File: src/rtl/pipe_pkg.sv
// Shared constants, ID/EX record and small decode helpers for the decode stage.
// Record field widths follow the P_* constants, so top-level parameters must match them.
package pipe_pkg;

   localparam int P_XLEN  = 32;
   localparam int P_PC_W  = 13;
   localparam int P_RA_W  = 5;
   localparam int P_ALU_W = 4;

   localparam logic [6:0] OP_R      = 7'b0110011;
   localparam logic [6:0] OP_I      = 7'b0010011;
   localparam logic [6:0] OP_LOAD   = 7'b0000011;
   localparam logic [6:0] OP_STORE  = 7'b0100011;
   localparam logic [6:0] OP_BRANCH = 7'b1100011;
   localparam logic [6:0] OP_JAL    = 7'b1101111;
   localparam logic [6:0] OP_JALR   = 7'b1100111;
   localparam logic [6:0] OP_LUI    = 7'b0110111;
   localparam logic [6:0] OP_AUIPC  = 7'b0010111;

   localparam logic [1:0] WB_SEL_ALU  = 2'b00;
   localparam logic [1:0] WB_SEL_LOAD = 2'b01;
   localparam logic [1:0] WB_SEL_PC4  = 2'b10;

   localparam logic [P_ALU_W-1:0] ALU_ADD   = 4'd0;
   localparam logic [P_ALU_W-1:0] ALU_SUB   = 4'd1;
   localparam logic [P_ALU_W-1:0] ALU_AND   = 4'd2;
   localparam logic [P_ALU_W-1:0] ALU_OR    = 4'd3;
   localparam logic [P_ALU_W-1:0] ALU_XOR   = 4'd4;
   localparam logic [P_ALU_W-1:0] ALU_SLL   = 4'd5;
   localparam logic [P_ALU_W-1:0] ALU_SRL   = 4'd6;
   localparam logic [P_ALU_W-1:0] ALU_SRA   = 4'd7;
   localparam logic [P_ALU_W-1:0] ALU_SLT   = 4'd8;
   localparam logic [P_ALU_W-1:0] ALU_SLTU  = 4'd9;
   localparam logic [P_ALU_W-1:0] ALU_PASSB = 4'd10;

   typedef struct packed {
      logic                 valid;
      logic                 reg_write;
      logic                 mem_write;
      logic                 br;
      logic                 jump;
      logic                 op_b_sel;
      logic [P_ALU_W-1:0]   alu_ctrl;
      logic [1:0]           result_src;
      logic [P_XLEN-1:0]    rs1;
      logic [P_XLEN-1:0]    rs2;
      logic [P_XLEN-1:0]    imm;
      logic [P_RA_W-1:0]    rd_addr;
      logic [P_RA_W-1:0]    rs1_addr;
      logic [P_RA_W-1:0]    rs2_addr;
      logic [P_PC_W-1:0]    pc;
      logic [P_PC_W-1:0]    pc4;
   } id_ex_t;

   localparam id_ex_t ID_EX_BUBBLE = '0;

   function automatic logic uses_rs1(input logic [6:0] op);
      return !(op == OP_LUI || op == OP_AUIPC || op == OP_JAL);
   endfunction

   function automatic logic uses_rs2(input logic [6:0] op);
      return (op == OP_R || op == OP_STORE || op == OP_BRANCH);
   endfunction

   // funct7 bit 5 selects SUB only for register-register ops; for shifts it always selects SRA.
   function automatic logic [P_ALU_W-1:0] alu_sel(input logic [2:0] f3, input logic f7b5,
                                                  input logic is_r);
      logic [P_ALU_W-1:0] sel;
      case (f3)
         3'b000:  sel = (is_r && f7b5) ? ALU_SUB : ALU_ADD;
         3'b001:  sel = ALU_SLL;
         3'b010:  sel = ALU_SLT;
         3'b011:  sel = ALU_SLTU;
         3'b100:  sel = ALU_XOR;
         3'b101:  sel = f7b5 ? ALU_SRA : ALU_SRL;
         3'b110:  sel = ALU_OR;
         default: sel = ALU_AND;
      endcase
      return sel;
   endfunction

endpackage

File: src/rtl/ctrl_unit.sv
// Main decoder: opcode/funct fields to pipeline control signals.
module ctrl_unit
   import pipe_pkg::*;
(
   input  logic [6:0]         op_i,
   input  logic [2:0]         funct3_i,
   input  logic               funct7b5_i,
   output logic               reg_write_o,
   output logic               mem_write_o,
   output logic               branch_o,
   output logic               jump_o,
   output logic               alu_src_o,
   output logic [1:0]         result_src_o,
   output logic [P_ALU_W-1:0] alu_ctrl_o
);

   always_comb begin
      reg_write_o  = 1'b0;
      mem_write_o  = 1'b0;
      branch_o     = 1'b0;
      jump_o       = 1'b0;
      alu_src_o    = 1'b0;
      result_src_o = WB_SEL_ALU;
      alu_ctrl_o   = ALU_ADD;
      case (op_i)
         OP_R: begin
            reg_write_o = 1'b1;
            alu_ctrl_o  = alu_sel(funct3_i, funct7b5_i, 1'b1);
         end
         OP_I: begin
            reg_write_o = 1'b1;
            alu_src_o   = 1'b1;
            alu_ctrl_o  = alu_sel(funct3_i, funct7b5_i, 1'b0);
         end
         OP_LOAD: begin
            reg_write_o  = 1'b1;
            alu_src_o    = 1'b1;
            result_src_o = WB_SEL_LOAD;
         end
         OP_STORE: begin
            mem_write_o = 1'b1;
            alu_src_o   = 1'b1;
         end
         OP_BRANCH: begin
            branch_o   = 1'b1;
            alu_ctrl_o = (funct3_i[2:1] == 2'b00) ? ALU_SUB :
                         funct3_i[1]              ? ALU_SLTU : ALU_SLT;
         end
         OP_JAL: begin
            reg_write_o  = 1'b1;
            jump_o       = 1'b1;
            result_src_o = WB_SEL_PC4;
         end
         OP_JALR: begin
            reg_write_o  = 1'b1;
            jump_o       = 1'b1;
            alu_src_o    = 1'b1;
            result_src_o = WB_SEL_PC4;
         end
         OP_LUI: begin
            reg_write_o = 1'b1;
            alu_src_o   = 1'b1;
            alu_ctrl_o  = ALU_PASSB;
         end
         OP_AUIPC: begin
            reg_write_o = 1'b1;
            alu_src_o   = 1'b1;
         end
         default: ;
      endcase
   end

endmodule

File: src/rtl/decode_stage_pipe_regfile.sv
// 2-read/1-write register file with x0 tied to zero and same-cycle write-through to both read ports.
module regfile_wt #(
   parameter int XLEN = 32,
   parameter int RA_W = 5
) (
   input  logic            clk,
   input  logic            rst,
   input  logic [RA_W-1:0] ra1_i,
   input  logic [RA_W-1:0] ra2_i,
   output logic [XLEN-1:0] rd1_o,
   output logic [XLEN-1:0] rd2_o,
   input  logic            we_i,
   input  logic [RA_W-1:0] wa_i,
   input  logic [XLEN-1:0] wd_i
);

   localparam int NREG = 2 ** RA_W;

   logic [XLEN-1:0] mem_q [NREG];
   logic            wr_en;

   assign wr_en = we_i && (wa_i != '0);

   always_ff @(posedge clk or posedge rst) begin
      if (rst) begin
         for (int i = 0; i < NREG; i++) mem_q[i] <= '0;
      end else if (wr_en) begin
         mem_q[wa_i] <= wd_i;
      end
   end

   assign rd1_o = (ra1_i == '0)                 ? '0   :
                  (wr_en && (wa_i == ra1_i))    ? wd_i : mem_q[ra1_i];
   assign rd2_o = (ra2_i == '0)                 ? '0   :
                  (wr_en && (wa_i == ra2_i))    ? wd_i : mem_q[ra2_i];

endmodule

File: src/rtl/immediate_generator.sv
// Extracts and sign-extends the immediate for each instruction format, chosen by opcode.
module immediate_generator
   import pipe_pkg::*;
#(
   parameter int XLEN = 32
) (
   input  logic [31:0]     instr_i,
   output logic [XLEN-1:0] imm_o
);

   logic [31:0] imm32;

   always_comb begin
      imm32 = '0;
      case (instr_i[6:0])
         OP_I, OP_LOAD, OP_JALR:
            imm32 = {{20{instr_i[31]}}, instr_i[31:20]};
         OP_STORE:
            imm32 = {{20{instr_i[31]}}, instr_i[31:25], instr_i[11:7]};
         OP_BRANCH:
            imm32 = {{20{instr_i[31]}}, instr_i[7], instr_i[30:25], instr_i[11:8], 1'b0};
         OP_JAL:
            imm32 = {{12{instr_i[31]}}, instr_i[19:12], instr_i[20], instr_i[30:21], 1'b0};
         OP_LUI, OP_AUIPC:
            imm32 = {instr_i[31:12], 12'b0};
         default:
            imm32 = '0;
      endcase
   end

   assign imm_o = XLEN'(signed'(imm32));

endmodule

File: src/rtl/decode_stage_pipe.sv
// ID stage: decode, register read with WB bypass, load-use detection and the ID/EX register.
// Flush beats downstream stall, which beats the load-use bubble.
module decode_stage_pipe
   import pipe_pkg::*;
#(
   parameter int XLEN  = 32,
   parameter int PC_W  = 13,
   parameter int RA_W  = 5,
   parameter int ALU_W = 4
) (
   input  logic             clk,
   input  logic             rst,
   input  logic [XLEN-1:0]  InstrD,
   input  logic             valid_D,
   input  logic [PC_W-1:0]  PCD,
   input  logic [PC_W-1:0]  PCPlus4D,
   input  logic             RegWriteW,
   input  logic [RA_W-1:0]  rd_addr_W,
   input  logic [XLEN-1:0]  ResultW,
   input  logic             stall_i,
   input  logic             flush_i,
   output logic             stall_D_o,
   output logic             valid_E,
   output logic             RegWriteE,
   output logic             MemWriteE,
   output logic             BrE,
   output logic             JumpE,
   output logic             op_b_sel_E,
   output logic [ALU_W-1:0] ALUControlE,
   output logic [1:0]       ResultSrcE,
   output logic [XLEN-1:0]  rs1_E,
   output logic [XLEN-1:0]  rs2_E,
   output logic [XLEN-1:0]  immOut_E,
   output logic [RA_W-1:0]  rd_addr_E,
   output logic [RA_W-1:0]  rs1_addr_E,
   output logic [RA_W-1:0]  rs2_addr_E,
   output logic [PC_W-1:0]  PCE,
   output logic [PC_W-1:0]  PCPlus4E,
   output logic [RA_W-1:0]  rs1_addr_D_out,
   output logic [RA_W-1:0]  rs2_addr_D_out
);

   id_ex_t ex_q, ex_d, dec;

   logic [6:0]         opcode;
   logic [XLEN-1:0]    rf_rd1, rf_rd2, imm_w;
   logic               c_reg_write, c_mem_write, c_branch, c_jump, c_alu_src;
   logic [1:0]         c_result_src;
   logic [P_ALU_W-1:0] c_alu_ctrl;
   logic               lu;

   assign opcode         = InstrD[6:0];
   assign rs1_addr_D_out = InstrD[15 +: RA_W];
   assign rs2_addr_D_out = InstrD[20 +: RA_W];

   regfile_wt #(
      .XLEN (XLEN),
      .RA_W (RA_W)
   ) u_regfile (
      .clk   (clk),
      .rst   (rst),
      .ra1_i (rs1_addr_D_out),
      .ra2_i (rs2_addr_D_out),
      .rd1_o (rf_rd1),
      .rd2_o (rf_rd2),
      .we_i  (RegWriteW),
      .wa_i  (rd_addr_W),
      .wd_i  (ResultW)
   );

   ctrl_unit u_ctrl (
      .op_i         (opcode),
      .funct3_i     (InstrD[14:12]),
      .funct7b5_i   (InstrD[30]),
      .reg_write_o  (c_reg_write),
      .mem_write_o  (c_mem_write),
      .branch_o     (c_branch),
      .jump_o       (c_jump),
      .alu_src_o    (c_alu_src),
      .result_src_o (c_result_src),
      .alu_ctrl_o   (c_alu_ctrl)
   );

   immediate_generator #(
      .XLEN (XLEN)
   ) u_immgen (
      .instr_i (InstrD[31:0]),
      .imm_o   (imm_w)
   );

   // An empty ID slot still carries its decoded fields, but can never write or redirect.
   always_comb begin
      dec            = ID_EX_BUBBLE;
      dec.valid      = valid_D;
      dec.reg_write  = valid_D & c_reg_write;
      dec.mem_write  = valid_D & c_mem_write;
      dec.br         = valid_D & c_branch;
      dec.jump       = valid_D & c_jump;
      dec.op_b_sel   = c_alu_src;
      dec.alu_ctrl   = c_alu_ctrl;
      dec.result_src = c_result_src;
      dec.rs1        = rf_rd1;
      dec.rs2        = rf_rd2;
      dec.imm        = imm_w;
      dec.rd_addr    = InstrD[7 +: RA_W];
      dec.rs1_addr   = rs1_addr_D_out;
      dec.rs2_addr   = rs2_addr_D_out;
      dec.pc         = PCD;
      dec.pc4        = PCPlus4D;
   end

   assign lu = valid_D & ex_q.valid & ex_q.reg_write &
               (ex_q.result_src == WB_SEL_LOAD) & (ex_q.rd_addr != '0) &
               ((uses_rs1(opcode) & (rs1_addr_D_out == ex_q.rd_addr)) |
                (uses_rs2(opcode) & (rs2_addr_D_out == ex_q.rd_addr)));

   assign stall_D_o = ~flush_i & (stall_i | lu);

   always_comb begin
      ex_d = ex_q;
      if (flush_i) begin
         ex_d = ID_EX_BUBBLE;
      end else if (stall_i) begin
         ex_d = ex_q;
      end else if (lu) begin
         ex_d = ID_EX_BUBBLE;
      end else begin
         ex_d = dec;
      end
   end

   always_ff @(posedge clk or posedge rst) begin
      if (rst) ex_q <= ID_EX_BUBBLE;
      else     ex_q <= ex_d;
   end

   assign valid_E     = ex_q.valid;
   assign RegWriteE   = ex_q.reg_write;
   assign MemWriteE   = ex_q.mem_write;
   assign BrE         = ex_q.br;
   assign JumpE       = ex_q.jump;
   assign op_b_sel_E  = ex_q.op_b_sel;
   assign ALUControlE = ex_q.alu_ctrl;
   assign ResultSrcE  = ex_q.result_src;
   assign rs1_E       = ex_q.rs1;
   assign rs2_E       = ex_q.rs2;
   assign immOut_E    = ex_q.imm;
   assign rd_addr_E   = ex_q.rd_addr;
   assign rs1_addr_E  = ex_q.rs1_addr;
   assign rs2_addr_E  = ex_q.rs2_addr;
   assign PCE         = ex_q.pc;
   assign PCPlus4E    = ex_q.pc4;

endmodule

File: config.mk
export PLATFORM = ihp-sg13g2
export DESIGN_NAME = decode_stage_pipe
export DESIGN_NICKNAME = d
export VERILOG_FILES = /design/src/rtl/pipe_pkg.sv /design/src/rtl/ctrl_unit.sv /design/src/rtl/decode_stage_pipe_regfile.sv /design/src/rtl/immediate_generator.sv /design/src/rtl/decode_stage_pipe.sv
export SDC_FILE = /design/constraint.sdc
export NUM_CORES = 2
export LEC_CHECK = 0
export BUFFER_PORTS_ARGS = -buffer_cell sg13g2_buf_2
export CAP_MARGIN = 30
export CORE_MARGIN = 18
export CORE_UTILIZATION = 40
export DETAILED_ROUTE_END_ITERATION = 8
export GPL_TIMING_DRIVEN = 0
export HOLD_SLACK_MARGIN = 0.02
export PLACE_DENSITY_LB_ADDON = 0.2
export SLEW_MARGIN = 0
export SYNTH_ARGS = -nofsm -noshare
export SYNTH_HDL_FRONTEND = slang
export SYNTH_SLANG_ARGS = --single-unit
export TNS_END_PERCENT = 50
File: constraint.sdc
create_clock -name clk -period 48.2 [get_ports clk]
set_input_delay 2.41 -clock clk [delete_from_list [all_inputs] [get_ports clk]]
set_output_delay 2.41 -clock clk [all_outputs]
set_load 0.02 [all_outputs]
Word level (Yosys, flattened, before mapping):

Cells that the tools add are included.

* flip-flop bits (word level): 1173
* bits of input ports: 101
* output and inout bits: 160
* word-level logic and storage cells: 141

* $lt $le $gt $ge: 4
* eq/ne operators: 21
* mux-type cells: 30
* bitwise gates (word level): 18
* reduce and logical (&&, ||, !) cells: 20

Operator list (number)
* bitwise mux 1024 bit: 1
* 2-to-1 mux 149 bit: 3
* binary-select mux 32 bit (select 5 bit): 2
* 2-to-1 mux 32 bit: 9
* demux 32 bit (select 5 bit): 1
* one-hot mux 32 bit (5 select lines): 1
* one-hot mux 4 bit (7 select lines): 2
* == test 7 x 6 -> 1 bit, second input constant: 3
* == test 7 bit, second input constant: 3
* == test 5 bit: 4
* greater-or-equal comparator 6 bit, second input constant: 3
* inverter 5 -> 6 bit: 3
* one-hot mux 4 bit (4 select lines): 1
* == test 7 x 5 -> 1 bit, second input constant: 2
* bitwise AND 1 bit: 12
* logical NOT 5 bit: 2
* nonzero test 5 bit: 2
* == test 3 bit, second input constant: 3
* 2-to-1 mux 1 bit: 8
* == test 7 x 2 -> 1 bit, second input constant: 1
* OR reduction 7 bit: 1
* == test 3 x 2 -> 1 bit, second input constant: 2
* less-than comparator 6 x 1 -> 1 bit, second input constant: 1
* OR reduction 6 bit: 1
* 14 further kinds: 22

Depth between registers and ports, before layout:

* depth in word-level cells: 10
* mapped depth: 12

By module:

From an unflattened synthesis, not the netlist that was laid out.

* cell total of the unflattened synthesis: 4919
* area total of the unflattened synthesis: 116262.8 sq um

By module, submodules not included
* regfile_wt: instances 1, cells each 3919, area each 100408.7 sq um, seq. area each 48596.9 sq um
* decode_stage_pipe: instances 1, cells each 874, area each 14653.1 sq um, seq. area each 7299.3 sq um
* immediate_generator: instances 1, cells each 85, area each 814.6 sq um, seq. area each 0.0 sq um
* ctrl_unit: instances 1, cells each 41, area each 386.4 sq um, seq. area each 0.0 sq um

Worst setup path before layout:

No wires, ideal clock.

* kind: input to output
* start: in InstrD[3]
* end: out stall_D_o
* data arrival time: 3312 ps
* data required time: 45790 ps
* setup slack: 42478 ps
* cell stages on the path: 9
* path buffers: 4
* cell sequence: buf_8 or2_1 buf_8 nor4_1 buf_4 a21o_2 a221oi_1 buf_1 nor2_1

* longest elaborated chain between the ends: 9
* elaborated cells on any way between the ends: 17
* classes of those cells: eq/ne (6); bitwise (6); reduce/logical (5)

RTL lines
* start: declaration: line decode_stage_pipe.sv:13 `input logic [XLEN-1:0] InstrD,`
* == test 7 x 6 -> 1 bit / == test 7 x 5 -> 1 bit (equally long branches): line pipe_pkg.sv:58 `return !(op == OP_LUI || op == OP_AUIPC || op == OP_JAL);`
* logical OR 1 bit (2 in series): line pipe_pkg.sv:58
* logical NOT 1 bit: line pipe_pkg.sv:58
* bitwise AND 1 bit: line decode_stage_pipe.sv:114 `((uses_rs1(opcode) & (rs1_addr_D_out == ex_q.rd_addr)) |`
* OR 1 bit *: line decode_stage_pipe.sv:114
* bitwise AND 1 bit *: line decode_stage_pipe.sv:113 `(ex_q.result_src == WB_SEL_LOAD) & (ex_q.rd_addr != '0) &`
* OR 1 bit *: line decode_stage_pipe.sv:117 `assign stall_D_o = ~flush_i & (stall_i | lu);`
* bitwise AND 1 bit *: line decode_stage_pipe.sv:117
* end: declaration: line decode_stage_pipe.sv:22 `output logic stall_D_o,`

Mark *: on every way between the ends. The rest lies on a longest branch, timed or not.

Final worst setup path:

* start: in InstrD[20]
* end: reg ex_q, in the netlist rs2_E[13]

* longest elaborated chain between the ends: 9
* elaborated cells on any way between the ends: 16
* classes of those cells: eq/ne (2); mux (8); bitwise (4); reduce/logical (2)

RTL lines
* inverter 5 -> 6 bit (not written as such): line decode_stage_pipe_regfile.sv:35 `(wr_en && (wa_i == ra2_i)) ? wd_i : mem_q[ra2_i];`
* binary-select mux 32 bit (select 5 bit): line decode_stage_pipe_regfile.sv:35
* 2-to-1 mux 32 bit (not written as such) (2 in series): line decode_stage_pipe_regfile.sv:35
* 2-to-1 mux 32 bit: line decode_stage_pipe_regfile.sv:35
* 2-to-1 mux 32 bit: line decode_stage_pipe_regfile.sv:34 `assign rd2_o = (ra2_i == '0) ? '0 :`
* 2-to-1 mux 149 bit *: line decode_stage_pipe.sv:125 `end else if (lu) begin`
* 2-to-1 mux 149 bit *: line decode_stage_pipe.sv:123 `end else if (stall_i) begin`
* 2-to-1 mux 149 bit *: line decode_stage_pipe.sv:121 `if (flush_i) begin`
* end signal: assignment: line decode_stage_pipe.sv:133 `if (rst) ex_q <= ID_EX_BUBBLE;`
* end signal: assignment: line decode_stage_pipe.sv:134 `else ex_q <= ex_d;`
* end: declaration: line decode_stage_pipe.sv:43 `id_ex_t ex_q, ex_d, dec;`

Mark *: on every way between the ends. The rest lies on a longest branch, timed or not. The select of a mux whose other input is x is not followed.
A chain may end at the register's enable or synchronous reset.

==> impl_metrics.prom <==
# TYPE chip_impl_metric gauge
chip_impl_metric{name="leakagePower",unit="µW"} 10.2
chip_impl_metric{name="power_density",unit="mW/mm²"} 23.1
chip_impl_metric{name="syn_area",unit="mm²"} 0.111
chip_impl_metric{name="setup-violations-final",unit=""} 0
chip_impl_metric{name="synth_cell_type_count",unit=""} 38
chip_impl_metric{name="insertion_delay",unit="ns"} 0.44
chip_impl_metric{name="first_global_vias",unit=""} 49113
chip_impl_metric{name="final_design_area_no_fill",unit="mm²"} 0.127
chip_impl_metric{name="synth_top_area_share",unit="%"} 50.5
chip_impl_metric{name="final.setup_skew",unit="ns"} 0.0111
chip_impl_info{name="synth_common_cells",value="1,141 x sg13g2_dfrbpq_1, 967 x sg13g2_mux2_1, 395 x sg13g2_o21ai_1"} 1
chip_impl_metric{name="routed_wirelength",unit="mm"} 447
chip_impl_metric{name="die-area",unit="mm²"} 0.316
chip_impl_metric{name="finalWorstPathRequiredPeriod",unit="ns"} 6.24
chip_impl_info{name="clock_tree_from_tritoncts",value="done"} 1
chip_impl_info{name="timing.critical_path.cells",value="buf_4 -> buf_8 -> buf_1 -> buf_4 -> buf_1 -> buf_4 -> buf_1 -> buf_2 -> buf_1 -> a21oi_1 -> a22oi_1 -> a21oi_1 -> o21ai_1"} 1
chip_impl_metric{name="globalRouteOverflowTotal",unit=""} 0
chip_impl_metric{name="slew_headroom",unit="%"} 58.0
chip_impl_info{name="predominant_post_synthesis_flop_cell",value="sg13g2_dfrbpq_1"} 1
chip_impl_metric{name="avgSynthCellArea",unit="µm²"} 22.8
chip_impl_metric{name="drt_pass1_iterations",unit=""} 5
chip_impl_metric{name="maximum_number_of_pins_on_one_net_before_global_route_repair",unit=""} 17
chip_impl_metric{name="initial_core_util",unit="%"} 40.3
chip_impl_metric{name="metal2_length",unit="mm"} 181
chip_impl_info{name="critical_path.slowest_cell",value="sg13g2_buf_1"} 1
chip_impl_info{name="crit_path_start_kind",value="input pin"} 1
chip_impl_metric{name="ios",unit=""} 261
chip_impl_metric{name="metal3RoutedLength",unit="mm"} 199
chip_impl_info{name="synthDominantAreaCellType",value="sg13g2_dfrbpq_1"} 1
chip_impl_info{name="cts-root-buf",value="sg13g2_buf_16"} 1
chip_impl_metric{name="holdBufCountCts",unit=""} 0
chip_impl_metric{name="worst_ir_drop_vdd",unit="mV"} 0.574
chip_impl_metric{name="route.detailed.vias_per_inst",unit=""} 8.77
chip_impl_metric{name="route.detailed.wl_per_inst",unit="µm"} 75.9
chip_impl_metric{name="fin_setup_tns",unit="ns"} 0
chip_impl_metric{name="floorplan.rows",unit=""} 138
chip_impl_metric{name="finalMaxSlewViolations",unit=""} 0
chip_impl_metric{name="drive_gt1_share",unit="%"} 13.8
chip_impl_metric{name="place_ws",unit="ns"} 41.67
chip_impl_metric{name="critical_path.max_stage_delay",unit="ns"} 0.57
chip_impl_metric{name="postCtsSetupRepairBufs",unit=""} 0
chip_impl_metric{name="dr_wl_metal4",unit="mm"} 61.4
chip_impl_metric{name="placed_area",unit="mm²"} 0.117
chip_impl_metric{name="final_net_count",unit=""} 5979
chip_impl_metric{name="dp.final_hpwl",unit="mm"} 367
chip_impl_metric{name="cts.sinks",unit=""} 1141
chip_impl_metric{name="groute.usage.overall",unit="%"} 17.6
chip_impl_metric{name="tritoncts.num_buffers",unit=""} 192
chip_impl_metric{name="port_bufs",unit=""} 205
chip_impl_metric{name="1st_iter_drt_viols",unit=""} 6338
chip_impl_metric{name="gp_routability_congestion",unit=""} 0.582
chip_impl_metric{name="cts_resized",unit=""} 0
chip_impl_metric{name="synth_warnings",unit=""} 1
chip_impl_metric{name="synth-seq-cells",unit=""} 1141
chip_impl_info{name="netlist_top_cells_area",value="sg13g2_dfrbpq_1 51%, sg13g2_mux2_1 16%, sg13g2_mux4_1 14%"} 1
chip_impl_metric{name="max-clock-path-buffers",unit=""} 4
chip_impl_info{name="failing_checks",value="max-fanout violations"} 1
chip_impl_metric{name="htree_num_levels",unit=""} 5
chip_impl_metric{name="post-route-drc-count",unit=""} 0
chip_impl_metric{name="clkSlewWorstSetupHoldPaths",unit="ns"} 0.03
chip_impl_metric{name="die_w",unit="µm"} 562
chip_impl_info{name="critPathKind",value="in2reg"} 1
chip_impl_info{name="dr.max_layer_used",value="Metal5"} 1
chip_impl_metric{name="die_y",unit="µm"} 562
chip_impl_metric{name="layout-area-overhead-vs-synth",unit="%"} 14.4
chip_impl_metric{name="postSynthCellCount",unit=""} 4846
chip_impl_info{name="grt_setup_unrepaired",value="no"} 1
chip_impl_metric{name="global_route_wire_length_before_repair",unit="mm"} 570
chip_impl_metric{name="routed-via-count",unit=""} 51726
chip_impl_info{name="timing.hold.worst.class",value="reg2reg"} 1
chip_impl_metric{name="drv.max_cap_violation_count",unit=""} 0
chip_impl_metric{name="report.final.hold_viol_count",unit=""} 0
chip_impl_metric{name="cp_max_fo",unit=""} 8
chip_impl_metric{name="well_tap_count",unit=""} 0
chip_impl_metric{name="number_of_antenna_violations_at_the_first_check_in_global_routing",unit=""} 15
chip_impl_metric{name="synth.net_count",unit=""} 4947
chip_impl_info{name="end_kind",value="flop"} 1
chip_impl_metric{name="final_cycle_share",unit="%"} 12.9
chip_impl_metric{name="fin_hold_ws",unit="ns"} 0.280
chip_impl_info{name="cp_most_frequent_cell",value="sg13g2_buf_1"} 1
chip_impl_info{name="outcome",value="finished with violations"} 1
chip_impl_info{name="yosysMostFrequentCell",value="sg13g2_dfrbpq_1"} 1
chip_impl_metric{name="fmax",unit="MHz"} 160
chip_impl_metric{name="timing.critical_path.required",unit="ns"} 48.51
chip_impl_metric{name="worst-endpoint-arrival",unit="ns"} 6.55
chip_impl_metric{name="setup_ws",unit="ns"} 41.96
chip_impl_metric{name="core_region_area",unit="mm²"} 0.274
chip_impl_metric{name="drv_fanout",unit=""} 2
chip_impl_metric{name="worst_slew_pin_slew",unit="ns"} 1.05
chip_impl_metric{name="drtAntennaViolNets",unit=""} 0
chip_impl_metric{name="seq_area_frac_synth",unit="%"} 50.5
## layout by cell type (no fill, tap or decap), drive strengths merged
master | synthesis | final
nor2b | 19 | 19
a22oi | 113 | 113
or4 | 3 | 3
nor4 | 59 | 59
or3 | 5 | 5
o21ai | 395 | 395
inv | 95 | 95
nand4 | 18 | 18
and3 | 3 | 3
antennanp | 0 | 4
and4 | 17 | 17
and2 | 31 | 31
nand2 | 366 | 366
buf | 574 | 1620
nor2 | 198 | 198
nor3 | 91 | 91
mux2 | 967 | 967
mux4 | 392 | 392
a221oi | 118 | 118
nand3b | 8 | 8
a21o | 19 | 19
nand3 | 21 | 21
a21oi | 57 | 57
xnor2 | 20 | 20
nand2b | 89 | 89
or2 | 27 | 27
dfrbpq | 1141 | 1141
## worst max-delay path, delay by kind of cell
family                 cells  cell delay, ns
AO/OA/AOI/OAI              4            0.92
buffers and inverters      9            3.15
## cell type report
type | count | area, µm²
Fill cell | 15194 | 148000
Sequential cell | 1141 | 55900
Multi-Input combinational cell | 3036 | 48100
Clock buffer | 208 | 9410
Timing Repair Buffer | 838 | 6450
Buffer | 574 | 6100
Inverter | 95 | 519
Antenna cell | 4 | 21.8
## logic make-up after synthesis
family	count (synthesis)	share of synthesized area, %
AOI/OAI and AO/OA	702	6.58
and+or+nand+nor	955	7.27
muxes	1359	29.4
xor gates and xnor gates	20	0.262
DFF	1141	50.5
buffers and inverters	669	5.98
## through the flow
step / util, % / cells / power (µW)
floorplan: - / 4846 / 1900
global placement: 41.0 / 5051 / 2070
detailed placement: 42.7 / 5684 / 1960
CTS: 46.1 / 5892 / 2890
global route: 46.1 / 5893 / 2970
finish: 46.1 / 5896 / 2930
## where the power goes
part | switching, µW | total (µW) | internal, µW
logic | 197 | 389 | 192
clock network | 322 | 957 | 626
registers | 84.7 | 1580 | 1500
## layer usage
metal	up-vias	global-route usage (%)
Metal5	-	0.498
Metal4	352	5.44
Metal3	3937	28.4
Metal2	26174	37.3
Metal1	21263	-
## path summary, 6_finish.rpt
check | from | endpoint | slack, ns | depth (start not counted)
worst min-delay path | rs2_E[5]$_DFFE_PP0P_ | rs2_E[5]$_DFFE_PP0P_ | 0.28 | 2
worst min register to register | rs2_E[5]$_DFFE_PP0P_ | rs2_E[5]$_DFFE_PP0P_ | 0.28 | 2
worst max-delay path | InstrD[20] | rs2_E[13]$_DFFE_PP0P_ | 41.96 | 13
min in group asynchronous | rst | u_regfile.mem_q[78]$_DFFE_PP0P_ | 3.00 | 5
max in group asynchronous | rst | u_regfile.mem_q[776]$_DFFE_PP0P_ | 44.05 | 9
worst max register to register | ResultSrcE[1]$_DFFE_PP0P_ | rs1_E[12]$_DFFE_PP0P_ | 45.39 | 12
## state kept, by name, indices dropped and copies added, names as in the netlist
register         flops
u_regfile.mem_q    992
JumpE                1
BrE                  1
rd_addr_E            5
ResultSrcE           2
PCPlus4E            13
rs2_E               32
valid_E              1
rs1_E               32
rs2_addr_E           5
rs1_addr_E           5
PCE                 13
RegWriteE            1
immOut_E            32
ALUControlE          4
MemWriteE            1
op_b_sel_E           1
Note: power is estimated with default switching activity, not from simulation.
